$ cat config.mk
export PLATFORM = ihp-sg13g2
export DESIGN_NAME = parking_lot_arbiter
export DESIGN_NICKNAME = d
export VERILOG_FILES = /design/src/rtl/parking_lot_arbiter.sv
export SDC_FILE = /design/constraint.sdc
export NUM_CORES = 1
export LEC_CHECK = 0
export ABC_AREA = 1
export BUFFER_PORTS_ARGS = -buffer_cell sg13g2_buf_2
export CAP_MARGIN = 25
export CORE_MARGIN = 24
export CORE_UTILIZATION = 35
export CTS_CLUSTER_DIAMETER = 50
export DETAILED_ROUTE_END_ITERATION = 6
export PLACE_DENSITY = 0.62
export SYNTH_ARGS = -nofsm -noshare
export SYNTH_HDL_FRONTEND = slang
export SYNTH_SLANG_ARGS = --single-unit
$ cat constraint.sdc
create_clock -name clk -period 2.8 [get_ports clk]
set_input_delay 0.28 -clock clk [delete_from_list [all_inputs] [get_ports clk]]
set_output_delay 0.28 -clock clk [all_outputs]
set_load 0.01 [all_outputs]
$ cat src/rtl/parking_lot_arbiter.sv
// parking_lot_arbiter
//   Shares one occupancy counter between N_LANES parking-lot lanes. Enter/exit
//   pulses from the lane FSMs are latched into sticky pending flags, and at most
//   one flag per cycle is granted to the counter as an inc or dec pulse. Exits
//   always win over enters. Each class is round-robin across lanes. A grant that
//   would overflow or underflow the lot is rejected with a denied pulse. An
//   accepted grant opens that lane's barrier gate for GATE_TICKS cycles.
//
// Ports
//   clk        : system clock, rising edge
//   reset      : asynchronous, active-low reset
//   enter_req  : [N_LANES] one-cycle pulse per lane, car completed entry
//   exit_req   : [N_LANES] one-cycle pulse per lane, car completed exit
//   inc / dec  : one-cycle pulses to the shared counter
//   gate_open  : [N_LANES] barrier open level per lane
//   occupancy  : [CNT_WIDTH] internal occupancy mirror
//   full/empty : occupancy == CAPACITY / occupancy == 0
//   denied     : one-cycle pulse, grant rejected (lot full on enter, empty on exit)
//   overrun    : one-cycle pulse, a request merged into an already-pending flag
module parking_lot_arbiter #(
  parameter int N_LANES    = 2,
  parameter int CAPACITY   = 99,
  parameter int CNT_WIDTH  = 7,
  parameter int GATE_TICKS = 100_000_000,
  parameter int TICK_WIDTH = 27
) (
  input  logic                 clk,
  input  logic                 reset,
  input  logic [N_LANES-1:0]   enter_req,
  input  logic [N_LANES-1:0]   exit_req,
  output logic                 inc,
  output logic                 dec,
  output logic [N_LANES-1:0]   gate_open,
  output logic [CNT_WIDTH-1:0] occupancy,
  output logic                 full,
  output logic                 empty,
  output logic                 denied,
  output logic                 overrun
);

  localparam int PTR_W = (N_LANES > 1) ? $clog2(N_LANES) : 1;

  logic [N_LANES-1:0]   pend_enter_reg, pend_enter_next;
  logic [N_LANES-1:0]   pend_exit_reg, pend_exit_next;
  logic [PTR_W-1:0]     rr_enter_reg, rr_enter_next;
  logic [PTR_W-1:0]     rr_exit_reg, rr_exit_next;
  logic [CNT_WIDTH-1:0] occupancy_reg, occupancy_next;
  logic                 inc_reg, dec_reg, denied_reg, overrun_reg;
  logic                 inc_next, dec_next, denied_next, overrun_next;

  logic                 exit_found, enter_found, enter_grant;
  logic [PTR_W-1:0]     exit_sel, enter_sel, idx;
  logic [N_LANES-1:0]   exit_grant_vec, enter_grant_vec, gate_load;
  logic                 at_zero, at_cap;

  assign at_zero = (occupancy_reg == '0);
  assign at_cap  = (occupancy_reg == CNT_WIDTH'(CAPACITY));

  // Round-robin search in each class, starting at that class's pointer.
  always_comb begin
    exit_found  = 1'b0;
    exit_sel    = '0;
    enter_found = 1'b0;
    enter_sel   = '0;
    idx         = '0;
    for (int off = 0; off < N_LANES; off++) begin
      idx = PTR_W'((int'(rr_exit_reg) + off) % N_LANES);
      if (!exit_found && pend_exit_reg[idx]) begin
        exit_found = 1'b1;
        exit_sel   = idx;
      end
    end
    for (int off = 0; off < N_LANES; off++) begin
      idx = PTR_W'((int'(rr_enter_reg) + off) % N_LANES);
      if (!enter_found && pend_enter_reg[idx]) begin
        enter_found = 1'b1;
        enter_sel   = idx;
      end
    end
  end

  // Exits free space, so any pending exit pre-empts every pending enter.
  assign enter_grant = enter_found && !exit_found;

  always_comb begin
    exit_grant_vec  = '0;
    enter_grant_vec = '0;
    for (int i = 0; i < N_LANES; i++) begin
      exit_grant_vec[i]  = exit_found  && (exit_sel  == PTR_W'(i));
      enter_grant_vec[i] = enter_grant && (enter_sel == PTR_W'(i));
    end
  end

  always_comb begin
    // A request in the same cycle as its own grant re-sets the flag, so the
    // new event is not lost.
    pend_exit_next  = (pend_exit_reg  & ~exit_grant_vec)  | exit_req;
    pend_enter_next = (pend_enter_reg & ~enter_grant_vec) | enter_req;
    overrun_next    = |(exit_req  & pend_exit_reg  & ~exit_grant_vec) ||
                      |(enter_req & pend_enter_reg & ~enter_grant_vec);

    dec_next       = exit_found  && !at_zero;
    inc_next       = enter_grant && !at_cap;
    // A rejected grant still clears its flag but leaves the gate shut.
    denied_next    = (exit_found && at_zero) || (enter_grant && at_cap);
    occupancy_next = occupancy_reg;
    gate_load      = '0;
    if (dec_next) begin
      occupancy_next = occupancy_reg - CNT_WIDTH'(1);
      gate_load      = exit_grant_vec;
    end else if (inc_next) begin
      occupancy_next = occupancy_reg + CNT_WIDTH'(1);
      gate_load      = enter_grant_vec;
    end

    rr_exit_next  = rr_exit_reg;
    rr_enter_next = rr_enter_reg;
    if (exit_found) begin
      rr_exit_next = (exit_sel == PTR_W'(N_LANES - 1)) ? '0 : exit_sel + PTR_W'(1);
    end else if (enter_grant) begin
      rr_enter_next = (enter_sel == PTR_W'(N_LANES - 1)) ? '0 : enter_sel + PTR_W'(1);
    end
  end

  always_ff @(posedge clk or negedge reset) begin
    if (!reset) begin
      pend_enter_reg <= '0;
      pend_exit_reg  <= '0;
      rr_enter_reg   <= '0;
      rr_exit_reg    <= '0;
      occupancy_reg  <= '0;
      inc_reg        <= 1'b0;
      dec_reg        <= 1'b0;
      denied_reg     <= 1'b0;
      overrun_reg    <= 1'b0;
    end else begin
      pend_enter_reg <= pend_enter_next;
      pend_exit_reg  <= pend_exit_next;
      rr_enter_reg   <= rr_enter_next;
      rr_exit_reg    <= rr_exit_next;
      occupancy_reg  <= occupancy_next;
      inc_reg        <= inc_next;
      dec_reg        <= dec_next;
      denied_reg     <= denied_next;
      overrun_reg    <= overrun_next;
    end
  end

  // Per-lane gate timer; a load while open simply restarts the full period.
  generate
    for (genvar gi = 0; gi < N_LANES; gi++) begin : g_gate
      logic [TICK_WIDTH-1:0] timer_reg;
      always_ff @(posedge clk or negedge reset) begin
        if (!reset) begin
          timer_reg <= '0;
        end else if (gate_load[gi]) begin
          timer_reg <= TICK_WIDTH'(GATE_TICKS);
        end else if (timer_reg != '0) begin
          timer_reg <= timer_reg - TICK_WIDTH'(1);
        end
      end
      assign gate_open[gi] = (timer_reg != '0);
    end
  endgenerate

  assign inc       = inc_reg;
  assign dec       = dec_reg;
  assign denied    = denied_reg;
  assign overrun   = overrun_reg;
  assign occupancy = occupancy_reg;
  assign full      = at_cap;
  assign empty     = at_zero;

endmodule

## Word-level counts from Yosys, hierarchy flattened

Cells that the tools add are included.

| word-level totals | value |
|---|---|
| register bits after elaboration | 71 |
| input port bits | 6 |
| output and inout port bits | 15 |
| logic and storage cells | 90 |

| cells by class | value |
|---|---|
| add/sub/neg operators | 8 |
| order comparisons | 4 |
| eq/ne operators | 1 |
| multiplexer cells | 26 |
| bitwise operators | 13 |
| reductions and logical operators | 27 |

Operators by type and width:

| kind | number |
|---|---|
| $mux 27 | 4 |
| $reduce_bool 27->1 | 2 |
| $sub 27x1->27 const B | 2 |
| $mux 1 | 18 |
| $mux 7 | 2 |
| $and 2x2->2 | 6 |
| $logic_and 1x1->1 | 11 |
| $lt 1x2->1 const B | 4 |
| $add 7x1->7 const B | 1 |
| $eq 7x7->1 const B | 1 |
| $logic_not 7->1 | 1 |
| $sub 7x1->7 const B | 1 |
| $reduce_bool 2->1 | 3 |
| $logic_not 1->1 | 5 |
| $add 1x1->1 const B | 4 |
| $mux 2 | 2 |
| $not 2->2 | 2 |
| $or 2x2->2 | 2 |
| $reduce_or 2->1 | 2 |
| $not 1->1 | 3 |
| $logic_or 1x1->1 | 2 |
| $reduce_and 2->1 | 1 |

## Logic depth before layout (Yosys ltp)

Gate-level depths: netlist of the first run.

| depth | value |
|---|---|
| word-level depth | 13 |
| gate-level depth with buffers | 15 |
| gate-level depth less buffers | 15 |

## Worst setup path before layout of the first run

Ideal clock, no wire load.

| timing path | value |
|---|---|
| kind | register to output |
| start | reg g_gate[1].timer_reg[0] |
| end | out gate_open[1] |
| data arrival time | 1191 ps |
| required time | 2520 ps |
| setup slack | 1329 ps |
| stages on the path, launching flop included | 14 |
| buffers on the path | 1 |
| cells stage by stage | dfrbpq_1 > nor2_2 > nand2b_2 > nor2_2 > nand2b_2 > nor2_2 > nand2b_2 > nor2_2 > nand2_2 > nor2_2 > nand2b_2 > nor2b_2 > nand2_2 > buf_4 |

| on the way | value |
|---|---|
| cells in the longest elaborated chain, start to end | 1 |

RTL lines:

| element | RTL line | RTL |
|---|---|---|
| from (decl) | 152 | `logic [TICK_WIDTH-1:0] timer_reg;` |
| from (signal assigned) | 157 | `timer_reg <= TICK_WIDTH'(GATE_TICKS);` |
| from (signal assigned) | 159 | `timer_reg <= timer_reg - TICK_WIDTH'(1);` |
| $reduce_bool 27->1 | 162 | `assign gate_open[gi] = (timer_reg != '0);` |
| to (decl) | 33 | `output logic [N_LANES-1:0] gate_open,` |

Every way passes these cells.

## Final worst setup path of the first run

Same ends and word-level chain as after synthesis.

==> results of run 1 <==
==> routing by layer <==
metal,up-vias,global-route usage
Metal5,-,0
Metal4,0,0
Metal3,27,0.0658
Metal2,1193,0.105
Metal1,1504,-
==> report_power, final <==
group / switching, mW / internal [mW]
sequential: 0.0968 / 1.60
clock: 0.285 / 0.440
combinational: 0.407 / 0.304
total: 0.790 / 2.34
==> cell usage after synthesis, types with 5 or more instances <==
cell type | instances | area, um^2
nand3_1 | 17 | 154
nor2b_1 | 6 | 54.4
nand2b_2 | 5 | 72.6
nand2_2 | 5 | 54.4
nor2b_2 | 5 | 63.5
a21oi_1 | 39 | 354
a21oi_2 | 5 | 72.6
o21ai_1 | 23 | 209
nor2_2 | 11 | 120
xor2_1 | 6 | 87.1
nand2b_1 | 9 | 81.6
nor2_1 | 32 | 232
nor3_1 | 22 | 200
inv_1 | 50 | 272
dfrbpq_1 | 71 | 3480
xnor2_1 | 14 | 203
nand2_1 | 57 | 414
==> worst max-delay path: cells and delay by family (launching register included) <==
kind / cells / cell delay, ns
simple gates: 12 / 1.12
buf+inv: 2 / 0.29
flops: 1 / 0.20
==> cell type report <==
class / instances / area (um^2)
multi-input cells: 280 / 2670
clock buffers: 17 / 392
flip-flops and latches: 71 / 3480
clock inverters: 9 / 49.0
fillers: 1107 / 10900
inverters: 51 / 279
repair buffers: 40 / 327
==> logic make-up after synthesis <==
logic type      Yosys count  synth area share
flops                    71             0.531
simple gates            187             0.255
xor+xnor                 20            0.0443
buf+inv                  60            0.0615
compound gates           73             0.108
==> stage by stage <==
step | hold slack (ns) | util | instances | setup WS [ns] | instance area, um^2
after floorplan | 0.271 | - | 411 | 1.33 | 6550
after global placement | 0.287 | 0.373 | 442 | 0.827 | 6750
after detailed placement | 0.290 | 0.373 | 442 | 0.792 | 6750
after CTS | 0.0997 | 0.397 | 468 | 0.522 | 7190
after global routing | 0.0954 | 0.397 | 468 | 0.328 | 7190
final | 0.114 | 0.397 | 468 | 0.569 | 7190
==> worst max path at each step <==
stage / startpoint / cells after the start / to
2_1_floorplan: g_gate[1].timer_reg[0]$_DFFE_PN0P_ / 13 / gate_open[1]
3_3_place_gp: g_gate[1].timer_reg[0]$_DFFE_PN0P_ / 15 / g_gate[1].timer_reg[17]$_DFFE_PN0P_
3_5_place_dp: g_gate[1].timer_reg[0]$_DFFE_PN0P_ / 15 / g_gate[1].timer_reg[21]$_DFFE_PN0P_
4_1_cts: g_gate[1].timer_reg[0]$_DFFE_PN0P_ / 14 / gate_open[1]
5_1_grt: g_gate[1].timer_reg[0]$_DFFE_PN0P_ / 14 / gate_open[1]
6_report: g_gate[1].timer_reg[0]$_DFFE_PN0P_ / 14 / gate_open[1]
==> summary.txt, run 1 <==
largest net degree at the start of global routing = 17
Static Leak = 721 nW
global-route wire length before repair = 16400 um
clock buffer depth = 2
Die X = 185 um
critical path's slowest cell = dfrbpq_1
critical-path cell list = nor2_2 -> nand2b_2 -> nor2_2 -> nand2b_2 -> nor2_2 -> nand2b_2 -> nor2_2 -> nand2_2 -> nor2_2 -> nand2b_2 -> nor2b_2 -> nand2_2 -> buf_1 -> buf_2
fin crit share = 0.797
via count = 2724
RD Place Congestion = 0.477
initial antenna violation count = 0
vias in the first global route = 2842
outcome = finished with violations
worst slew pin tran = 0.335 ns
worst r2r dst = g_gate[1].timer_reg[17]$_DFFE_PN0P_
layout cell share with drive strength beyond 1 = 0.158
Die H = 185 um
Routed Antenna Nets = 0
setup bufs post-CTS = 0
failing checks = max-fanout violations
final hold vios = 0
post-cts resize count = 0
Vias/cell = 5.82
syn nets = 417
max-cap violations = 0
Worst-path clk slew = 0.03 ns
yosys warns = 1
Routed WL = 9840 um
Pwr Total = 3.13 mW
CP Max Fanout = 7
FP Rows = 35
dominant synthesized flop cell = dfrbpq_1
Metal3 routed WL = 4270 um
CTS sink count = 71
IO Pins = 21
worst path arrival time = 1.95 ns
Cells after Synth = 411
r2r setup slk = 0.80 ns
worst skew pair latency = 0.33 ns
max reg flops = 54
Hold Path Class = input pin to flip-flop
Cell Area, Synth = 0.00655 mm^2
Max Clk Rate = 0.448 GHz
Slew HR = 0.866
Well Taps = 0
synthesis-to-layout area growth = 9.83%
Avg Inst Size Synth = 15.9 um^2
count of port buffers added during placement = 20
commonest non-fill, non-tap cells in the layout = dfrbpq_1 (71), inv_1 (59), nand2_1 (57)
Metal4 wire length = 103 um
Worst R2R Path Depth = 15
DR pass1 iterations = 4
unrepaired setup endpoints after global routing = false
Diodes inserted = 0
WS Path Type = flip-flop to output pin
Final Setup Violations = 0
Initial Util = 0.362
core area = 0.0181 mm^2
Final HPWL DP = 7460 um
CP endpoint kind = output pin
setup TNS = 0 ns
CP most frequent cell = nor2_2
H-tree lvl count = 4
Total GRT Usage = 0.0417
worst vdd ir = 4.50 mV
max-slew violation count = 0
Power Density = 435 mW/mm^2
Synth Register Bits = 71
TritonCTS clock tree = built
CTS Buf Count = 17
critical path launch point type = flip-flop
crit-path max cell delay = 0.20 ns
final net count = 467
WL/cell = 21.0 um
pins over their fanout limit = 1
HP Start = exit_req[0]
Hold Path Depth = 2
commonest non-fill, non-tap cell in the layout = dfrbpq_1
wl on Metal2 = 5460 um
min cycle time layout = 2.23 ns
DRC errors left = 0
clk_skew = 0.00588 ns
Worst Hold End = pend_exit_reg[0]$_DFF_PN0_
root buf cell = buf_4
CP Data Required Time = 2.52 ns
initial DRC count = 135
Post-CTS Hold Fix Bufs = 0
Netlist cell types = 32
origin of the critical flop-to-flop path = g_gate[1].timer_reg[0]$_DFFE_PN0P_
DIE AREA = 0.0342 mm^2
sequential share of the synthesized area = 0.531
GRT overflow = 0
Highest Signal Layer = Metal4
Note: power is estimated with default switching activity, not from simulation.
==> inputs of run 2 (changes only) <==
--- a/config.mk
+++ b/config.mk
@@ -12,7 +12,7 @@
 export CORE_UTILIZATION = 35
 export CTS_CLUSTER_DIAMETER = 50
 export DETAILED_ROUTE_END_ITERATION = 6
-export PLACE_DENSITY = 0.62
+export PLACE_DENSITY = 0.64
 export SYNTH_ARGS = -nofsm -noshare
 export SYNTH_HDL_FRONTEND = slang
 export SYNTH_SLANG_ARGS = --single-unit
==> constraint.sdc (replaced) <==
create_clock -name clk -period 1.9 [get_ports clk]
set_input_delay 0.19 -clock clk [delete_from_list [all_inputs] [get_ports clk]]
set_output_delay 0.19 -clock clk [all_outputs]
set_load 0.01 [all_outputs]
==> run 2 against run 1 <==
  * The run still ends with max-fanout violations unresolved
  * Utilization up 2.6 points
  * Final cell count increased by 12%
  * Clock power rose by 47%
  * Register-to-register slack got worse by 0.73 ns
  * Flip-flop and latch count unchanged
  * Global-route usage up 0.14 points
  * Largest power group unchanged
==> summary.txt, run 2 (same netlist as run 1, synthesis figures left out) <==
CP Max Fanout = 3 (-4)
Diodes inserted = 0 (unchanged)
IO Pins = 21 (unchanged)
Final HPWL DP = 7680 um (+3.0%)
Seq pwr share = 0.528 (-0.013)
root buf cell = buf_4
commonest non-fill, non-tap cells in the layout = dfrbpq_1 (67), buf_1 (67), inv_1 (59)
Routed Antenna Nets = 0 (unchanged)
final instance area = 0.00767 mm^2 (+6.6%)
Hold Path Class = input pin to flip-flop
switching power = 1.23 mW (+55%)
global-route wire length before repair = 17000 um (+3.9%)
Vias/cell = 5.75 (-1.2%)
CTS Buf Count = 17 (unchanged)
Die X = 185 um (unchanged)
largest net degree at the start of global routing = 17 (unchanged)
max-slew violation count = 0 (unchanged)
RD Place Congestion = 0.476 (-0.34%)
initial DRC count = 233 (+73%)
Internal Power = 3.53 mW (+51%)
outcome = finished with violations
CP endpoint kind = flip-flop
CP Data Required Time = 2.11 ns (-0.41 ns)
WS Path Type = flip-flop to flip-flop
Clock power frac = 0.224 (-0.008)
Final WS setup = 0.0654 ns (-0.504 ns)
Total GRT Usage = 0.0431 (+0.00139)
Worst R2R Path Depth = 21 (+6)
worst vdd ir = 6.08 mV (+35%)
pins over their fanout limit = 1 (unchanged)
Slew HR = 0.876 (+0.00921)
Routed WL = 10800 um (+10%)
worst path arrival time = 2.05 ns (+0.10 ns)
TritonCTS clock tree = built
via count = 3001 (+10%)
GRT overflow = 0 (unchanged)
Well Taps = 0 (unchanged)
vias in the first global route = 2863 (+0.74%)
DRC errors left = 0 (unchanged)
count of port buffers added during placement = 20 (unchanged)
Fillers = 1108 (+0.090%)
Logic pwr share = 0.248 (+0.021)
critical path launch point type = flip-flop
DIE AREA = 0.0342 mm^2 (unchanged)
setup slack at placement = 0.130 ns (-0.662 ns)
clock buffer depth = 2 (unchanged)
layout cell share with drive strength beyond 1 = 0.165 (+0.00663)
Max Clk Rate = 0.545 GHz
min cycle time layout = 1.83 ns
Placement Cell Area = 0.00686 mm^2 (+1.5%)
FP Rows = 35 (unchanged)
final net count = 521 (+12%)
WL/cell = 20.7 um (-1.4%)
max reg flops = 54 (unchanged)
Power Density = 620 mW/mm^2 (+43%)
Sw Ratio = 0.258 (+0.00572)
fin crit share = 0.966
Die H = 185 um (unchanged)
CTS sink count = 71 (unchanged)
Post-CTS Hold Fix Bufs = 0 (unchanged)
Final Setup Violations = 0 (unchanged)
Initial Util = 0.362 (unchanged)
Worst-path clk slew = 0.03 ns (about the same)
unrepaired setup endpoints after global routing = true
core area = 0.0181 mm^2 (unchanged)
initial antenna violation count = 0 (unchanged)
setup TNS = 0 ns (unchanged)
final hold vios = 0 (unchanged)
Static Leak = 693 nW (-3.9%)
synthesis-to-layout area growth = 17.1%
max-cap violations = 0 (unchanged)
DR pass1 iterations = 4 (unchanged)
worst slew pin tran = 0.312 ns (-0.0231 ns)
clk_skew = 0.00473 ns (-0.00114 ns)
failing checks = max-fanout violations
worst skew pair latency = 0.33 ns (about the same)
H-tree lvl count = 4 (unchanged)
Hold Path Depth = 2 (unchanged)
## run 2: cell type report
type,instances,area (um^2),share of cell area
flip-flops and latches,71,3490,0.454
multi-input cells,280,2670,0.349
repair buffers,94,789,0.103
clock buffers,17,392,0.0511
inverters,51,279,0.0364
clock inverters,9,49.0,0.00639
## run 2: worst paths after layout
| check | from | endpoint | slack, ns |
|---|---|---|---|
| worst max-delay path | g_gate[1].timer_reg[0]$_DFFE_PN0P_ | g_gate[1].timer_reg[22]$_DFFE_PN0P_ | 0.07 |
| worst min-delay path | exit_req[0] | pend_exit_reg[0]$_DFF_PN0_ | 0.02 |
| worst max register to register | g_gate[1].timer_reg[0]$_DFFE_PN0P_ | g_gate[1].timer_reg[22]$_DFFE_PN0P_ | 0.07 |
| worst min register to register | g_gate[0].timer_reg[0]$_DFFE_PN0P_ | g_gate[0].timer_reg[0]$_DFFE_PN0P_ | 0.28 |
| max in group asynchronous | reset | pend_exit_reg[1]$_DFF_PN0_ | 1.26 |
| min in group asynchronous | reset | g_gate[0].timer_reg[4]$_DFFE_PN0P_ | 0.08 |
## run 2: stage by stage
step	power, mW	std cells	hold WS [ns]	utilization
after floorplan	3.29	411	0.271	-
after global placement	3.56	453	0.285	0.379
after detailed placement	3.60	453	0.291	0.379
after CTS	4.68	483	0.00784	0.405
after global routing	5.02	522	0.00187	0.424
final	4.76	522	0.0239	0.424
## run 2: power groups by stage
stage	logic, mW	registers (mW)	clock network, mW
after global routing	1.33	2.53	1.16
after floorplan	0.788	2.50	0
after global placement	1.05	2.52	0
after detailed placement	1.07	2.53	0
final	1.18	2.51	1.07
after CTS	1.08	2.51	1.09
## run 2: routing by layer
metal   wire length [um]  GRT usage  up-vias
Metal5                 0          0        -
Metal4               425   0.000530        0
Metal3              4550     0.0682       79
Metal2              5840      0.108     1308
Metal1                 -          -     1614
## run 2: repair_timing
item | 4_1_cts | 5_1_grt
endpoints found under the setup margin | 2 | 6
pin swaps | 1 | 12
setup buffers | 4 | 39
resized for setup | 2 | 9
## run 2: worst max-delay path, cell delays in order (launching register included)
cell      delay (ns)
dfrbpq_2        0.19
nor2_2          0.08
nand2b_2        0.06
nor2_2          0.08
nand2b_2        0.08
nor2_2          0.10
nand2b_2        0.07
nor2_2          0.08
nand2_2         0.07
nor2_2          0.09
nand2b_2        0.08
buf_1           0.08
buf_1           0.06
buf_1           0.06
buf_1           0.06
buf_1           0.06
buf_1           0.06
buf_1           0.06
buf_1           0.07
buf_1           0.07
a21oi_2         0.07
a21oi_2         0.06
==> inputs of run 3 (changes only) <==
--- a/config.mk
+++ b/config.mk
@@ -12,7 +12,6 @@
 export CORE_UTILIZATION = 35
 export CTS_CLUSTER_DIAMETER = 50
 export DETAILED_ROUTE_END_ITERATION = 6
-export PLACE_DENSITY = 0.64
 export SYNTH_ARGS = -nofsm -noshare
 export SYNTH_HDL_FRONTEND = slang
 export SYNTH_SLANG_ARGS = --single-unit
==> run 3 against run 2 <==
  * Final area decreased by 1.2%
  * The run still ends with max-fanout violations unresolved
  * Global-route usage barely moved
  * Critical path depth down 7
  * Combinational power barely moved
  * Setup slack worse by 0.048 ns
  * Highest routed layer unchanged
  * First-iteration DRC count down 43%
  * Final cell count down 1.7%
  * Die area stayed put
  * Utilization decreased by 0.50 points
  * Clock power barely moved
==> summary.txt, run 3 (same netlist as run 1, synthesis figures left out) <==
final hold vios = 0 (unchanged)
Die X = 185 um (unchanged)
worst skew pair latency = 0.33 ns (about the same)
Power Density = 625 mW/mm^2 (+0.68%)
global-route wire length before repair = 17100 um (+0.33%)
unrepaired setup endpoints after global routing = true
Routed Antenna Nets = 0 (unchanged)
CTS sink count = 71 (unchanged)
Min Hold Slack = 0.0341 ns (+0.0102 ns)
TritonCTS clock tree = built
setup slack at placement = 0.152 ns (+0.0215 ns)
Metal3 routed WL = 4360 um (-4.3%)
layout cell share with drive strength beyond 1 = 0.164 (-0.00101)
DIE AREA = 0.0342 mm^2 (unchanged)
WL/cell = 20.2 um (-2.5%)
Vias/cell = 5.70 (-0.89%)
vias in the first global route = 2990 (+4.4%)
DR pass1 iterations = 4 (unchanged)
largest net degree at the start of global routing = 17 (unchanged)
Worst-path clk slew = 0.03 ns (about the same)
Final HPWL DP = 7660 um (-0.25%)
WS Path Type = flip-flop to output pin
CP Max Fanout = 4 (+1)
synthesis-to-layout area growth = 15.7%
Slew HR = 0.885 (+0.00913)
clk_skew = 0.00561 ns (+0.000879 ns)
Initial Util = 0.362 (unchanged)
worst vdd ir = 4.76 mV (-22%)
failing checks = max-fanout violations
CP endpoint kind = output pin
worst path arrival time = 1.69 ns (-0.36 ns)
max reg flops = 54 (unchanged)
Diodes inserted = 0 (unchanged)
initial DRC count = 132 (-43%)
DRC errors left = 0 (unchanged)
Static Leak = 688 nW (-0.61%)
Hold Path Class = input pin to flip-flop
Well Taps = 0 (unchanged)
Final WS setup = 0.0179 ns (-0.0475 ns)
IO Pins = 21 (unchanged)
count of port buffers added during placement = 20 (unchanged)
fin crit share = 0.991 (+0.0250)
H-tree lvl count = 4 (unchanged)
Placement Cell Area = 0.00686 mm^2 (+0.11%)
final instance area = 0.00758 mm^2 (-1.2%)
GRT overflow = 0 (unchanged)
Final Setup Violations = 0 (unchanged)
wl on Metal2 = 5780 um (-1.1%)
critical path launch point type = flip-flop
commonest non-fill, non-tap cells in the layout = dfrbpq_1 (69), inv_1 (59), buf_1 (57)
Metal4 wire length = 237 um (-44%)
Core Util, Final = 0.419 (-0.00501)
Die H = 185 um (unchanged)
setup TNS = 0 ns (unchanged)
pins over their fanout limit = 1 (unchanged)
DP Cell Count = 456 (+0.66%)
root buf cell = buf_4
initial antenna violation count = 0 (unchanged)
commonest non-fill, non-tap cell in the layout = dfrbpq_1
Routed WL = 10400 um (-4.2%)
Total GRT Usage = 0.0430 (about the same)
Pwr Total = 4.73 mW (-0.52%)
core area = 0.0181 mm^2 (unchanged)
final net count = 512 (-1.7%)
FP Rows = 35 (unchanged)
CTS Buf Count = 17 (unchanged)
Max Clk Rate = 0.531 GHz (-2.5%)
max-slew violation count = 0 (unchanged)
clock buffer depth = 2 (unchanged)
RD Place Congestion = 0.476 (unchanged)
final cell count without fillers = 513 (-1.7%)
max-cap violations = 0 (unchanged)
worst slew pin tran = 0.289 ns (-0.0229 ns)
CP Data Required Time = 1.71 ns (-0.40 ns)
via count = 2923 (-2.6%)
min cycle time layout = 1.88 ns (+0.0475 ns)
outcome = finished with violations
==> run 3: cell count changes in the layout (fill, tap and decap cells not counted), moves of 2 or more <==
cell	change
buf_1	-10
buf_2	+2
buf_8	-2
dfrbpq_1	+2
dfrbpq_2	-2
==> run 3: routing by layer <==
metal,vias up,share of wire,track usage
Metal2,1291,0.56,0.107
Metal4,0,0.023,0
Metal5,-,0,0
Metal1,1587,-,-
Metal3,45,0.42,0.0688
==> run 3: worst max-delay path, cell delays in order, from the launching register on <==
cell and delay [ns]:
dfrbpq_2 0.19, nor2_2 0.07, nand2b_2 0.08, nor2_2 0.09, nand2b_2 0.08, nor2_2 0.09, nand2b_2 0.07, nor2_2 0.10
nand2_2 0.07, nor2_2 0.10, nand2b_2 0.07, nor2b_2 0.09, nand2_2 0.09, buf_8 0.10, buf_8 0.07
==> run 3: final timing paths <==
check	startpoint	end	slack, ns	cells past startpoint
max	g_gate[1].timer_reg[0]$_DFFE_PN0P_	gate_open[1]	0.02	14
min	exit_req[0]	pend_exit_reg[0]$_DFF_PN0_	0.03	2
max in group asynchronous	reset	pend_exit_reg[0]$_DFF_PN0_	1.24	3
min reg2reg	pend_exit_reg[1]$_DFF_PN0_	rr_exit_reg$_DFFE_PN0P_	0.30	1
max reg2reg	g_gate[1].timer_reg[0]$_DFFE_PN0P_	g_gate[1].timer_reg[19]$_DFFE_PN0P_	0.04	21
min in group asynchronous	reset	g_gate[1].timer_reg[1]$_DFFE_PN0P_	0.10	1
==> run 3: layout make-up <==
class | instances | area, um^2
Fill cell | 1148 | 10500
Sequential cell | 71 | 3480
Multi-Input combinational cell | 280 | 2670
Timing Repair Buffer | 85 | 704
Clock buffer | 17 | 392
Inverter | 51 | 279
Clock inverter | 9 | 49.0
==> run 3: where the power goes <==
group / internal, mW / switching [mW] / total (mW)
Sequential: 2.36 / 0.146 / 2.50
Combinational: 0.518 / 0.650 / 1.17
Clock: 0.648 / 0.414 / 1.06
==> run 3: repair_timing <==
action / in CTS / in global routing
setup endpoints to repair: 2 / 2
pin swaps: 0 / 7
hold buffers: 0 / 1
hold endpoints to repair: 0 / 1
setup buffers: 1 / 29
gates resized for setup: 2 / 6
